--- config.mk ---
export PLATFORM = asap7
export DESIGN_NAME = proc_mem_arb
export DESIGN_NICKNAME = d
export VERILOG_FILES = /design/src/rtl/proc_mem_arb_pkg.sv /design/src/rtl/proc_mem_arb_tag_fifo.sv /design/src/rtl/proc_mem_arb.sv
export SDC_FILE = /design/constraint.sdc
export NUM_CORES = 1
export LEC_CHECK = 0
export ABC_AREA = 1
export CORE_UTILIZATION = 29
export CORNER = TC
export CTS_BUF_LIST = BUFx8_ASAP7_75t_R
export CTS_CLUSTER_SIZE = 40
export DETAILED_ROUTE_END_ITERATION = 7
export DONT_BUFFER_PORTS = 1
export SYNTH_ARGS = -nofsm -noshare
export SYNTH_HDL_FRONTEND = slang
export SYNTH_SLANG_ARGS = --single-unit
--- constraint.sdc ---
# times in ps, capacitances in fF
create_clock -name i_clk -period 312 [get_ports i_clk]
set_clock_uncertainty 10 [all_clocks]
set_input_delay 46.8 -clock i_clk [delete_from_list [all_inputs] [get_ports i_clk]]
set_output_delay 46.8 -clock i_clk [all_outputs]
set_load 10 [all_outputs]
--- src/rtl/proc_mem_arb_pkg.sv ---
// Shared message layouts and constants for the two-port to one-port memory arbiter.
package proc_mem_arb_pkg;

    localparam int REQ_W  = 65;
    localparam int RESP_W = 33;

    localparam logic MEM_READ  = 1'b0;
    localparam logic MEM_WRITE = 1'b1;

    localparam logic TAG_IMEM = 1'b0;
    localparam logic TAG_DMEM = 1'b1;

    typedef struct packed {
        logic        typ;
        logic [31:0] addr;
        logic [31:0] data;
    } mem_req_t;

    typedef struct packed {
        logic        typ;
        logic [31:0] data;
    } mem_resp_t;

    function automatic logic req_tag(input logic dmem_granted);
        return dmem_granted ? TAG_DMEM : TAG_IMEM;
    endfunction

endpackage

--- src/rtl/proc_mem_arb_tag_fifo.sv ---
// In-order tag FIFO recording which requester owns each in-flight memory request.
module proc_mem_arb_tag_fifo
    import proc_mem_arb_pkg::*;
#(
    parameter int P_DEPTH = 2
) (
    input  logic i_clk,
    input  logic i_rst,
    input  logic i_push,
    input  logic i_push_tag,
    input  logic i_pop,
    output logic o_full,
    output logic o_empty,
    output logic o_head
);

    localparam int PW = (P_DEPTH > 1) ? $clog2(P_DEPTH) : 1;
    localparam int CW = $clog2(P_DEPTH + 1);

    logic [P_DEPTH-1:0] r_tags;
    logic [PW-1:0]      r_wr_ptr;
    logic [PW-1:0]      r_rd_ptr;
    logic [CW-1:0]      r_count;

    logic w_push;
    logic w_pop;

    function automatic logic [PW-1:0] next_ptr(input logic [PW-1:0] ptr);
        return (ptr == PW'(P_DEPTH - 1)) ? '0 : ptr + PW'(1);
    endfunction

    assign o_full  = (r_count == CW'(P_DEPTH));
    assign o_empty = (r_count == '0);
    assign o_head  = r_tags[r_rd_ptr];

    // Guard against protocol misuse; a full FIFO never takes a push even if it pops.
    assign w_push = i_push & ~o_full;
    assign w_pop  = i_pop & ~o_empty;

    always_ff @(posedge i_clk) begin
        if (i_rst) begin
            r_tags   <= '0;
            r_wr_ptr <= '0;
            r_rd_ptr <= '0;
            r_count  <= '0;
        end else begin
            if (w_push) begin
                r_tags[r_wr_ptr] <= i_push_tag;
                r_wr_ptr         <= next_ptr(r_wr_ptr);
            end
            if (w_pop) begin
                r_rd_ptr <= next_ptr(r_rd_ptr);
            end
            case ({w_push, w_pop})
                2'b10:   r_count <= r_count + CW'(1);
                2'b01:   r_count <= r_count - CW'(1);
                default: r_count <= r_count;
            endcase
        end
    end

endmodule

--- src/rtl/proc_mem_arb.sv ---
// Shares one memory port between imem (port 0) and dmem (port 1); dmem has fixed
// priority and in-order responses are steered back using the tag FIFO.
module proc_mem_arb
    import proc_mem_arb_pkg::*;
#(
    parameter int p_num_outstanding = 2
) (
    input  logic              i_clk,
    input  logic              i_rst,

    input  logic              i_imemreq_val,
    output logic              o_imemreq_rdy,
    input  logic [REQ_W-1:0]  i_imemreq_msg,
    output logic              o_imemresp_val,
    input  logic              i_imemresp_rdy,
    output logic [RESP_W-1:0] o_imemresp_msg,

    input  logic              i_dmemreq_val,
    output logic              o_dmemreq_rdy,
    input  logic [REQ_W-1:0]  i_dmemreq_msg,
    output logic              o_dmemresp_val,
    input  logic              i_dmemresp_rdy,
    output logic [RESP_W-1:0] o_dmemresp_msg,

    output logic              o_memreq_val,
    input  logic              i_memreq_rdy,
    output logic [REQ_W-1:0]  o_memreq_msg,
    input  logic              i_memresp_val,
    output logic              o_memresp_rdy,
    input  logic [RESP_W-1:0] i_memresp_msg
);

    mem_req_t  w_imem_req;
    mem_req_t  w_dmem_req;
    mem_resp_t w_mem_resp;

    logic w_live;
    logic w_grant_d;
    logic w_grant_i;
    logic w_full;
    logic w_empty;
    logic w_head;
    logic w_req_xfer;
    logic w_resp_xfer;

    assign w_imem_req = i_imemreq_msg;
    assign w_dmem_req = i_dmemreq_msg;
    assign w_mem_resp = i_memresp_msg;

    // Every handshake output is held low while reset is asserted.
    assign w_live = ~i_rst;

    assign w_grant_d = i_dmemreq_val;
    assign w_grant_i = i_imemreq_val & ~i_dmemreq_val;

    // Request side depends only on registered FIFO state, never on any resp_rdy.
    assign o_memreq_val  = w_live & (i_imemreq_val | i_dmemreq_val) & ~w_full;
    assign o_dmemreq_rdy = w_live & w_grant_d & i_memreq_rdy & ~w_full;
    assign o_imemreq_rdy = w_live & w_grant_i & i_memreq_rdy & ~w_full;
    assign o_memreq_msg  = w_grant_d ? w_dmem_req : w_imem_req;

    assign w_req_xfer = o_memreq_val & i_memreq_rdy;

    assign o_imemresp_val = w_live & i_memresp_val & ~w_empty & (w_head == TAG_IMEM);
    assign o_dmemresp_val = w_live & i_memresp_val & ~w_empty & (w_head == TAG_DMEM);
    assign o_memresp_rdy  = w_live & ~w_empty &
                            ((w_head == TAG_DMEM) ? i_dmemresp_rdy : i_imemresp_rdy);
    assign o_imemresp_msg = w_mem_resp;
    assign o_dmemresp_msg = w_mem_resp;

    assign w_resp_xfer = i_memresp_val & o_memresp_rdy;

    proc_mem_arb_tag_fifo #(
        .P_DEPTH (p_num_outstanding)
    ) u_tag_fifo (
        .i_clk      (i_clk),
        .i_rst      (i_rst),
        .i_push     (w_req_xfer),
        .i_push_tag (req_tag(w_grant_d)),
        .i_pop      (w_resp_xfer),
        .o_full     (w_full),
        .o_empty    (w_empty),
        .o_head     (w_head)
    );

    // A response with nothing in flight has no owner and is left unacknowledged.
    always_ff @(posedge i_clk) begin
        if (!i_rst) begin
            assert (!(i_memresp_val && w_empty))
                else $error("proc_mem_arb: memresp_val asserted with no request in flight");
        end
    end

endmodule

Word level (Yosys, flattened, before mapping)

Index checks and enable logic that the tools add are counted.

Register bits: 6
Input bits: 171
Output and inout bits: 137
Logic and storage cells: 53

Add/subtract/negate cells: 4
$lt $le $gt $ge: 3
Equality and inequality tests: 3
Mux-type cells: 11
Bitwise gates (word level): 25
Reduce and logical (&&, ||, !) cells: 3

Operator list:

| cell                                                      | count |
|---|---|
| 2-to-1 mux 65 bit                                         | 1 |
| bitwise AND 1 bit                                         | 19 |
| 2-to-1 mux 1 bit                                          | 7 |
| inverter 1 bit                                            | 5 |
| equality test 2 bit (second input constant)               | 2 |
| < comparator 1 x 2 -> 1 bit (second input constant)       | 2 |
| case mux 2 bit (2 select lines)                           | 1 |
| adder 1 bit (second input constant)                       | 2 |
| adder 2 x 1 -> 2 bit (second input constant)              | 1 |
| bitwise mux 2 bit                                         | 1 |
| equality test 2 x 1 -> 1 bit (second input constant)      | 1 |
| logical NOT 2 bit                                         | 1 |
| nonzero test 2 bit                                        | 1 |
| subtractor 2 x 1 -> 2 bit (second input constant)         | 1 |
| demux 1 bit (select 1 bit)                                | 1 |
| greater-or-equal comparator 1 bit (second input constant) | 1 |
| logical AND 1 bit                                         | 1 |
| OR 1 bit                                                  | 1 |

Depth between registers and ports, before layout

Gate-level depths: netlist (run 1).

Word-level depth: 8
Gate-level depth with buffers: 7
Mapped depth without buffers: 7

Modules after synthesis

From an unflattened synthesis (run 1), not the netlist that was laid out.

Cells, all modules: 270
Area total of the unflattened synthesis: 25.238 µm²

Modules (own cells, without submodules):

| module                | instances | cells each | area an instance (µm²) | sequential area each (µm²) |
|---|---|---|---|---|
| proc_mem_arb          | 1         | 230        | 20.004                 | 0.000 |
| proc_mem_arb_tag_fifo | 1         | 40         | 5.234                  | 1.750 |

Least setup slack after synthesis (run 1)

OpenSTA, ideal clock, no wires.

Path type: register -> register
From: reg u_tag_fifo.r_rd_ptr
To: reg u_tag_fifo.r_count[0]
Setup time: 20.4 ps
Arrival time: 224.6 ps
Data required time: 281.6 ps
Slack: 57.0 ps
Stages on the path, launching flop included: 7
Period minus slack after synthesis: 255.0 ps
Path through: DFFHQNx1 > NAND2x1 > AOI21x1 > OAI21x1 > XOR2x1 > OAI21x1 > NOR2x2

Longest elaborated chain between the ends: 8

Ends and longest elaborated chain:

| item                                                                         | RTL line                    | text |
|---|---|---|
| from (decl)                                                                  | proc_mem_arb_tag_fifo.sv:22 | `logic [PW-1:0] r_rd_ptr;` |
| from (signal assigned)                                                       | proc_mem_arb_tag_fifo.sv:52 | `r_rd_ptr <= next_ptr(r_rd_ptr);` |
| 2-to-1 mux 1 bit (implied by the code) * (2 in series)                       | proc_mem_arb_tag_fifo.sv:34 | `assign o_head = r_tags[r_rd_ptr];` |
| 2-to-1 mux 1 bit *                                                           | proc_mem_arb.sv:67          | `((w_head == TAG_DMEM) ? i_dmemresp_rdy : i_imemresp_rdy);` |
| bitwise AND 1 bit *                                                          | proc_mem_arb.sv:66          | `assign o_memresp_rdy = w_live & ~w_empty &` |
| bitwise AND 1 bit *                                                          | proc_mem_arb.sv:71          | `assign w_resp_xfer = i_memresp_val & o_memresp_rdy;` |
| bitwise AND 1 bit *                                                          | proc_mem_arb_tag_fifo.sv:38 | `assign w_pop = i_pop & ~o_empty;` |
| equality test 2 x 1 -> 1 bit / equality test 2 bit (equally long branches)   | proc_mem_arb_tag_fifo.sv:54 | `case ({w_push, w_pop})` |
| case mux 2 bit (2 select lines) / nonzero test 2 bit (equally long branches) | --                          |  |
| to (signal assigned)                                                         | proc_mem_arb_tag_fifo.sv:55 | `2'b10: r_count <= r_count + CW'(1);` |
| to (signal assigned)                                                         | proc_mem_arb_tag_fifo.sv:56 | `2'b01: r_count <= r_count - CW'(1);` |
| to (signal assigned)                                                         | proc_mem_arb_tag_fifo.sv:57 | `default: r_count <= r_count;` |
| to (decl)                                                                    | proc_mem_arb_tag_fifo.sv:23 | `logic [CW-1:0] r_count;` |

Mark *: on every way between the ends. The rest lies on a longest branch, timed or not. The select of a mux whose other input is x is not followed.
A chain may end at the register's enable or synchronous reset.

Worst setup path after layout (run 1)

From: reg u_tag_fifo.r_count[1]
To: out o_imemreq_rdy

Longest elaborated chain between the ends: 3

Ends and longest elaborated chain:

| item                | RTL line                    | text |
|---|---|---|
| equality test 2 bit | proc_mem_arb_tag_fifo.sv:32 | `assign o_full = (r_count == CW'(P_DEPTH));` |
| inverter 1 bit      | proc_mem_arb.sv:59          | `assign o_imemreq_rdy = w_live & w_grant_i & i_memreq_rdy & ~w_full;` |
| bitwise AND 1 bit   | proc_mem_arb.sv:59          |  |
| to (decl)           | proc_mem_arb.sv:12          | `output logic o_imemreq_rdy,` |

No other way between the ends.

==> results.json, run 1 <==
{
  "rr_worst_depth": 6,
  "synthXorXnorAreaFrac": 0.0141,
  "syn_area_um2": 23.8,
  "ys_types": 21,
  "nets": 363,
  "min_period_over_period": 0.892,
  "status": "completed",
  "synth_comb_area_leader": "simple AND/OR/NAND/NOR gates",
  "internal_power_w": 0.0000909,
  "diodes": 0,
  "wl_m4_um": 141,
  "drtAntennaViolNets": 0,
  "hold_class": "primary input to flip-flop",
  "synth_top_cells_by_count": "BUFx2 (80), AND2x2 (67), AO21x1 (66)",
  "worstSetupPathType": "flip-flop to output pin",
  "crit_cells": 3,
  "synth_nets": 437,
  "grt_first_pass_wirelength_um": 955,
  "grt_pass1_vias": 2067,
  "die_x_um": 11.1,
  "synthSimpleGateAreaFrac": 0.337,
  "multiInputGateArea_um2": 15.7,
  "clock_latency_ps": 41,
  "cts.sinks": 6,
  "power_density_nw_per_um2": 9830,
  "regArea_um2": 1.75,
  "drc": 0,
  "grt_usage": 0.0600,
  "area_delta_synth_final_pct": -13.6,
  "cts.htree.levels": 1,
  "net-switching-power_w": 0.000111,
  "drive_gt1_frac": 0.442,
  "p_seq_frac": 0.137,
  "tightestPinTransition_ps": 104,
  "slew_violations": 0,
  "hold_ws_ps": 3.25,
  "cts_tree": "done",
  "drtIter0Drc": 29,
  "yosysTopAreaCell": "AND2x2",
  "r2r_end": "u_tag_fifo.r_count[1]$_SDFFE_PP0P_",
  "yosys_register_bits": 6,
  "clockRootBuffer": "BUFx8",
  "ys_seq_area_frac": 0.0736,
  "ir_drop_v": 0.00136,
  "wl_m2_um": 188,
  "syn_inst": 266,
  "ys_warn_count": 1,
  "coreArea_um2": 80.4,
  "num_io_pins": 308,
  "power_frac_clock": 0.203,
  "timing.fmax_ghz": 3.59,
  "maxSlewHeadroom": 0.674,
  "sw_frac_of_total": 0.550,
  "dp_cells": 253,
  "finish.instance_area_um2": 20.5,
  "n_fill_cell": 367,
  "r2r_start": "u_tag_fifo.r_rd_ptr$_SDFFE_PP0P_",
  "postCtsSetupBuffers": 0,
  "cts_buffers": 3,
  "synthTopCellsByArea": "AND2x2 (25%), BUFx2 (25%), AO21x1 (24%)",
  "clk_pin_slew_ps": 9,
  "ctsHoldBuffers": 0,
  "synth.most_common_cell": "BUFx2",
  "first_pass_iters": 4,
  "endpoint": "o_imemreq_rdy",
  "cp_top_family": "simple AND/OR/NAND/NOR gates",
  "fp.dieH_um": 11.1,
  "critPathSlowestCell": "AND4x1",
  "worst-path-buf-inv": 1,
  "hold_viol_final": 0,
  "io_buffers": 0,
  "vias_per_cell": 7.41,
  "setup_tns_ps": 0,
  "syn_avg_cell_area_um2": 0.0893,
  "rsz0062_at_grt": "no",
  "startpoint": "u_tag_fifo.r_count[1]$_SDFFE_PP0P_",
  "clock_path_buffers": 2,
  "worstPathCellList": "INVx1 -> AOI21x1 -> AND4x1",
  "initial_core_util": 0.296,
  "startpoint_type": "flip-flop",
  "grt_start_max_net_pins": 71,
  "cap_viol_max_count": 0,
  "crit_arrival_ps": 222,
  "synthFlopType": "DFFHQNx1",
  "num_vias": 1897,
  "r2r_slack_ps": 53,
  "rows": 33,
  "cp.required_ps": 255,
  "min_period_ps": 278,
  "wirelength_um": 665,
  "crit_fanout": 4,
  "synth_top_cell_area_share": 0.247,
  "drt-wirelength-per-cell_um": 2.60,
  "route.m3.wl_um": 222,
  "place_area_um2": 20.0,
  "cp-end-kind": "output pin",
  "hpwl_um": 587,
  "cts_resized": 0,
  "synth_compound_area_frac": 0.310,
  "leakage_nw": 17.2,
  "gp_congestion": 0.564,
  "final_util": 0.256,
  "setup_viol": 0,
  "p_comb_frac": 0.660,
  "gr-total-overflow": 0,
  "synth-adder-area-share": 0,
  "slowest_delay_ps": 75,
  "layout.cells.non_filler": 256,
  "dieArea_um2": 122,
  "async_reset_ff_frac": 0
}
## how the worst min path moves through the flow
stage,cells past startpoint,to,start
finish,2,u_tag_fifo.r_tags[1]$_SDFFE_PP0P_,i_rst
global route,2,u_tag_fifo.r_tags[1]$_SDFFE_PP0P_,i_rst
CTS,2,u_tag_fifo.r_tags[1]$_SDFFE_PP0P_,i_rst
detailed placement,2,u_tag_fifo.r_tags[1]$_SDFFE_PP0P_,i_rst
global placement,2,u_tag_fifo.r_tags[1]$_SDFFE_PP0P_,i_rst
floorplan,2,u_tag_fifo.r_tags[1]$_SDFFE_PP0P_,i_rst
## metal layers
layer  vias up  global-route usage  share of wire
M4         182              0.0549           0.21
M5          30              0.0488           0.16
M2         794              0.0998           0.28
M3         249              0.0961           0.33
M7           -                   0              0
M6           0             0.00575         0.0060
M1         642                   -              -
## through the flow
stage | total power [W] | setup slack, ps
after detailed placement | 0.000162 | 46.3
after global routing | 0.000207 | 25.2
after floorplan | 0.000225 | 57.0
after global placement | 0.000162 | 49.7
final | 0.000202 | 33.6
after CTS | 0.000203 | 32.1
## flip-flops by register name (all words and copies together) (netlist names)
register,flops
u_tag_fifo.r_tags,2
u_tag_fifo.r_rd_ptr,1
u_tag_fifo.r_wr_ptr,1
u_tag_fifo.r_count,2
## worst register-to-register path: stages, from the launching register on
cell	delay, ps
DFFHQNx1	74
NAND2x1	37
AOI21x1	21
OAI21x1	34
XOR2x1	40
OAI21x1	19
NOR2x2	12
## cells by family (layout without fill, tap and decap cells)
family / after synthesis / in the layout
compound gates: 80 / 80
flops: 6 / 6
simple gates: 88 / 88
xor+xnor: 2 / 2
buf+inv: 90 / 14
## power groups by stage
stage                     clock network (W)  registers [W]  logic [W]
after floorplan                           0      0.0000281   0.000197
after CTS                         0.0000415      0.0000277   0.000134
after detailed placement                  0      0.0000282   0.000134
final                             0.0000409      0.0000277   0.000133
after global routing              0.0000425      0.0000279   0.000136
after global placement                    0      0.0000282   0.000134
## layout make-up
type	instances	area share
Multi-Input combinational cell	170	0.765
Tap cell	66	0.0937
Timing Repair Buffer	1	0.00710
Clock buffer	3	0.0256
Inverter	10	0.0234
Sequential cell	6	0.0852
## placed cells by master (no fill, tap or decap)
cell | netlist | layout
NAND2x2 | 1 | 1
BUFx8 | 0 | 3
OA21x2 | 3 | 3
AND4x1 | 1 | 1
OAI21x1 | 4 | 4
INVx2 | 0 | 1
NOR2x1 | 1 | 1
BUFx6f | 0 | 1
XOR2x1 | 1 | 1
OR2x2 | 1 | 1
DFFHQNx1 | 6 | 6
AND3x2 | 1 | 1
AO21x1 | 66 | 66
INVx3 | 1 | 1
INVx1 | 9 | 8
OR3x1 | 1 | 1
NOR2x2 | 2 | 2
XOR2x2 | 1 | 1
AND3x1 | 4 | 4
AOI21x1 | 7 | 7
NAND2x1 | 7 | 7
AND2x4 | 2 | 2
AND2x2 | 67 | 67
(Power assumes the default switching activity.)
==> run 2: changes to the inputs <==
--- a/config.mk
+++ b/config.mk
@@ -12,6 +12,7 @@
 export CTS_CLUSTER_SIZE = 40
 export DETAILED_ROUTE_END_ITERATION = 7
 export DONT_BUFFER_PORTS = 1
+export PLACE_DENSITY = 0.42
 export SYNTH_ARGS = -nofsm -noshare
 export SYNTH_HDL_FRONTEND = slang
 export SYNTH_SLANG_ARGS = --single-unit
==> run 2 against run 1 <==
Global-route usage up 0.098 points. Core utilization barely moved. Register-to-register slack worse by 3 ps. Worst hold slack got worse by 0.12 ps. Sequential power barely moved. Clock power is 3% higher. Critical path type unchanged. Critical endpoint unchanged. Highest routed layer unchanged.
==> results.json, run 2 (synthesis results as in run 1) <==
{
  "cts_tree": "done",
  "min_period_ps": 283,
  "nets": 364,
  "area_delta_synth_final_pct": -13.4,
  "drc": 0,
  "wirelength_um": 680,
  "tightestPinTransition_ps": 113,
  "dpl_worst_slack_ps": 46.5,
  "cts_buffers": 3,
  "diodes": 0,
  "grt_usage": 0.0609,
  "timing.fmax_ghz": 3.53,
  "grt_first_pass_wirelength_um": 965,
  "clock_latency_ps": 41,
  "n_fill_cell": 401,
  "io_buffers": 0,
  "cts_resized": 0,
  "maxSlewHeadroom": 0.646,
  "cp-end-kind": "output pin",
  "clock_path_buffers": 2,
  "min_from": "i_rst",
  "gr-total-overflow": 0,
  "clk_pin_slew_ps": 10,
  "vias_per_cell": 7.40,
  "setup_tns_ps": 0,
  "grt_start_max_net_pins": 71,
  "cts.htree.levels": 1,
  "worstSetupPathType": "flip-flop to output pin",
  "cp.required_ps": 255,
  "ctsHoldBuffers": 0,
  "rsz0062_at_grt": "no",
  "drt-wirelength-per-cell_um": 2.65,
  "rows": 33,
  "p_comb_frac": 0.656,
  "min_period_over_period": 0.908,
  "power_density_nw_per_um2": 9880,
  "coreArea_um2": 80.4,
  "num_io_pins": 308,
  "finalPower_w": 0.000203,
  "reg.largest.list": "u_tag_fifo.r_count: 2 flops, u_tag_fifo.r_tags: 2 flops",
  "setup_viol": 0,
  "startpoint_type": "flip-flop",
  "cts.sinks": 6,
  "die_x_um": 11.1,
  "num_vias": 1903,
  "p_seq_frac": 0.136,
  "layout_commonest_cell": "AND2x2",
  "drtAntennaViolNets": 0,
  "ir_drop_v": 0.00116,
  "dieArea_um2": 122,
  "clockRootBuffer": "BUFx8",
  "cap_viol_max_count": 0,
  "initial_core_util": 0.296,
  "crit_arrival_ps": 226,
  "fp.dieH_um": 11.1,
  "hold_class": "primary input to flip-flop",
  "first_pass_iters": 2,
  "r2r_start": "u_tag_fifo.r_count[1]$_SDFFE_PP0P_",
  "postCtsSetupBuffers": 0,
  "hold_viol_final": 0,
  "drtIter0Drc": 22,
  "setup_slack_ps": 28.7,
  "gp_congestion": 0.566,
  "slew_violations": 0,
  "layout_common_cells": "AND2x2 (67), AO21x1 (66), INVx1 (8), AOI21x1 (7), NAND2x1 (7)",
  "crit_fanout": 4,
  "leakage_nw": 17.2,
  "status": "completed",
  "power_frac_clock": 0.208,
  "internal_power_w": 0.0000910,
  "hpwl_um": 592,
  "grt_pass1_vias": 2015,
  "net-switching-power_w": 0.000112,
  "drive_gt1_frac": 0.445,
  "sw_frac_of_total": 0.552,
  "startpoint": "u_tag_fifo.r_count[1]$_SDFFE_PP0P_"
}
==> run 2: changes by cell type in the layout (fill, tap and decap cells not counted) <==
cell and delta:
BUFx3 +2, BUFx6f -1
==> run 2: cell type report <==
class / count / area, um2 / area share
inverters: 10 / 0.481 / 0.0234
multi-input cells: 170 / 15.7 / 0.764
well taps: 66 / 1.92 / 0.0936
repair buffers: 2 / 0.175 / 0.00850
clock buffers: 3 / 0.525 / 0.0255
flip-flops and latches: 6 / 1.75 / 0.0850
==> run 2: power by group through the flow <==
| stage | sequential (W) | clock, W | combinational, W |
|---|---|---|---|
| global placement | 0.0000282 | 0 | 0.000134 |
| detailed placement | 0.0000282 | 0 | 0.000134 |
| global route | 0.0000279 | 0.0000437 | 0.000136 |
| finish | 0.0000277 | 0.0000423 | 0.000133 |
| floorplan | 0.0000281 | 0 | 0.000197 |
| CTS | 0.0000277 | 0.0000425 | 0.000134 |
==> run 2: per-layer routing <==
layer / vias up / global-route usage / routed length, um / share of wire
M7: - / 0 / 0 / 0
M6: 0 / 0.00679 / 4 / 0.0059
M5: 34 / 0.0471 / 106 / 0.16
M4: 169 / 0.0647 / 158 / 0.23
M3: 252 / 0.0963 / 220 / 0.32
M2: 804 / 0.0966 / 190 / 0.28
M1: 644 / - / - / -
==> run 2: through the flow <==
step | hold WS (ps) | instances | instance area (um2) | util
6_report | 3.14 | 257 | 20.6 | 0.256
5_1_grt | 3.78 | 257 | 20.6 | 0.256
4_1_cts | 2.68 | 257 | 20.6 | 0.256
3_5_place_dp | 46.8 | 254 | 20.0 | 0.250
3_3_place_gp | 46.9 | 254 | 20.0 | 0.250
2_1_floorplan | 45.8 | 266 | 23.8 | -
==> run 2: critical path, cell delays in order (launching register included) <==
cell and delay [ps]:
DFFHQNx1 60, INVx1 21, AOI21x1 25, AND4x1 76
==> run 2: worst paths after layout <==
| check | to | slack, ps | cells past startpoint |
|---|---|---|---|
| min reg2reg | u_tag_fifo.r_wr_ptr$_SDFFE_PP0P_ | 59 | 2 |
| max | o_imemreq_rdy | 29 | 3 |
| min | u_tag_fifo.r_tags[1]$_SDFFE_PP0P_ | 3 | 2 |
| max reg2reg | u_tag_fifo.r_count[0]$_SDFFE_PP0P_ | 50 | 7 |
==> run 3: changes to the inputs <==
--- a/config.mk
+++ b/config.mk
@@ -13,6 +13,7 @@
 export DETAILED_ROUTE_END_ITERATION = 7
 export DONT_BUFFER_PORTS = 1
 export PLACE_DENSITY = 0.42
+export SLEW_MARGIN = 20
 export SYNTH_ARGS = -nofsm -noshare
 export SYNTH_HDL_FRONTEND = slang
 export SYNTH_SLANG_ARGS = --single-unit
==> constraint.sdc (replaced) <==
# times in ps, capacitances in fF
create_clock -name i_clk -period 308 [get_ports i_clk]
set_clock_uncertainty 10 [all_clocks]
set_input_delay 46.2 -clock i_clk [delete_from_list [all_inputs] [get_ports i_clk]]
set_output_delay 46.2 -clock i_clk [all_outputs]
set_load 10 [all_outputs]
==> run 3 against run 2 <==
Design area stayed put. Core utilization stayed put. Register-to-register slack worse by 2 ps. Critical path type unchanged.
==> results.json, run 3 (synthesis results as in run 1) <==
{
  "status": "completed",
  "grt_use_m4": 0.0723,
  "worstSetupPathType": "flip-flop to output pin",
  "cts.htree.levels": 1,
  "drtIter0Drc": 21,
  "min_period_ps": 283,
  "diodes": 0,
  "net-switching-power_w": 0.000114,
  "layout_common_cells": "AND2x2 (67), AO21x1 (66), INVx1 (8), AOI21x1 (7), NAND2x1 (7)",
  "r2r_end": "u_tag_fifo.r_count[0]$_SDFFE_PP0P_",
  "num_io_pins": 308,
  "drt-wirelength-per-cell_um": 2.65,
  "setup_tns_ps": 0,
  "hold_viol_final": 0,
  "grtUsagem2": 0.0901,
  "grt.busiest_layer": "M3",
  "cts.sinks": 6,
  "wirelength_um": 680,
  "clockRootBuffer": "BUFx8",
  "min_from": "i_rst",
  "rows": 33,
  "drtAntennaViolNets": 0,
  "cp-end-kind": "output pin",
  "cts_buffers": 3,
  "power_density_nw_per_um2": 10000,
  "r2r_slack_ps": 48,
  "leakage_nw": 17.2,
  "grt_usage": 0.0605,
  "timing.fmax_ghz": 3.53,
  "vias_per_cell": 7.35,
  "multiInputGateArea_um2": 15.7,
  "hpwl_um": 591,
  "layout_commonest_cell": "AND2x2",
  "reg.largest.list": "u_tag_fifo.r_count: 2 flops, u_tag_fifo.r_tags: 2 flops",
  "tightestPinTransition_ps": 115,
  "cp.required_ps": 252,
  "setup_viol": 0,
  "regArea_um2": 1.75,
  "drc": 0,
  "first_pass_iters": 3,
  "internal_power_w": 0.0000921,
  "cts_resized": 0,
  "clock_path_buffers": 2,
  "grt_first_pass_wirelength_um": 948,
  "postCtsSetupBuffers": 0,
  "num_vias": 1889,
  "clock_latency_ps": 41,
  "drive_gt1_frac": 0.445,
  "ir_drop_v": 0.00164,
  "crit_arrival_ps": 227,
  "coreArea_um2": 80.4,
  "grt_start_max_net_pins": 71,
  "finalPower_w": 0.000206,
  "gp_congestion": 0.568,
  "n_fill_cell": 387,
  "sw_frac_of_total": 0.552,
  "nets": 364,
  "gr-total-overflow": 0,
  "whs_endpoint": "u_tag_fifo.r_tags[1]$_SDFFE_PP0P_",
  "hold_class": "primary input to flip-flop",
  "crit_fanout": 4,
  "p_comb_frac": 0.655,
  "maxSlewHeadroom": 0.642,
  "fp.dieH_um": 11.1,
  "io_buffers": 0,
  "rr_worst_depth": 7,
  "initial_core_util": 0.296,
  "die_x_um": 11.1,
  "grt_util_m3": 0.0986,
  "min_period_over_period": 0.919,
  "cts_tree": "done",
  "power_frac_clock": 0.208,
  "r2r_start": "u_tag_fifo.r_count[1]$_SDFFE_PP0P_",
  "cap_viol_max_count": 0,
  "p_seq_frac": 0.137,
  "slew_violations": 0,
  "grt_pass1_vias": 1983,
  "rsz0062_at_grt": "no",
  "startpoint_type": "flip-flop",
  "clk_pin_slew_ps": 10,
  "area_delta_synth_final_pct": -13.4,
  "dieArea_um2": 122,
  "hold_depth": 2,
  "ctsHoldBuffers": 0
}
==> run 3: worst max-delay path by stage <==
stage	from	end	slack, ps	cells after the start
2_1_floorplan	u_tag_fifo.r_rd_ptr$_SDFFE_PP0P_	u_tag_fifo.r_count[0]$_SDFFE_PP0P_	53	6
3_3_place_gp	u_tag_fifo.r_rd_ptr$_SDFFE_PP0P_	u_tag_fifo.r_count[1]$_SDFFE_PP0P_	43	6
3_5_place_dp	u_tag_fifo.r_rd_ptr$_SDFFE_PP0P_	u_tag_fifo.r_count[0]$_SDFFE_PP0P_	43	6
4_1_cts	u_tag_fifo.r_count[1]$_SDFFE_PP0P_	o_imemreq_rdy	24	3
5_1_grt	u_tag_fifo.r_count[1]$_SDFFE_PP0P_	o_imemreq_rdy	19	3
6_report	u_tag_fifo.r_count[1]$_SDFFE_PP0P_	o_imemreq_rdy	25	3
==> run 3: power groups by stage <==
| stage | registers [W] | clock network [W] | logic (W) |
|---|---|---|---|
| final | 0.0000282 | 0.0000427 | 0.000135 |
| after global routing | 0.0000282 | 0.0000438 | 0.000138 |
| after CTS | 0.0000281 | 0.0000426 | 0.000136 |
| after detailed placement | 0.0000286 | 0 | 0.000135 |
| after global placement | 0.0000286 | 0 | 0.000136 |
| after floorplan | 0.0000284 | 0 | 0.000199 |
==> run 3: cell type report <==
type                            instances  area share
Tap cell                               66      0.0936
Sequential cell                         6      0.0850
Timing Repair Buffer                    2     0.00850
Multi-Input combinational cell        170       0.764
Clock buffer                            3      0.0255
Inverter                               10      0.0234
==> run 3: through the flow <==
step | hold slack, ps | cell area, um2 | utilization | setup slack, ps | cells
2_1_floorplan | 45.2 | 23.8 | - | 53.0 | 266
3_3_place_gp | 46.4 | 20.0 | 0.250 | 43.3 | 254
3_5_place_dp | 46.4 | 20.0 | 0.250 | 42.6 | 254
4_1_cts | 2.65 | 20.6 | 0.256 | 24.5 | 257
5_1_grt | 3.17 | 20.6 | 0.256 | 19.0 | 257
6_report | 2.38 | 20.6 | 0.256 | 24.9 | 257
==> run 3: critical path, stage by stage, from the launching register on <==
cell      delay (ps)
DFFHQNx1          61
INVx1             21
AOI21x1           25
AND4x1            76
==> run 3: per-layer routing <==
layer  routed length [um]  part of all wire
M2                    177              0.26
M4                    168              0.25
M3                    229              0.34
M5                     99              0.15
M6                      4            0.0059
M7                      0                 0
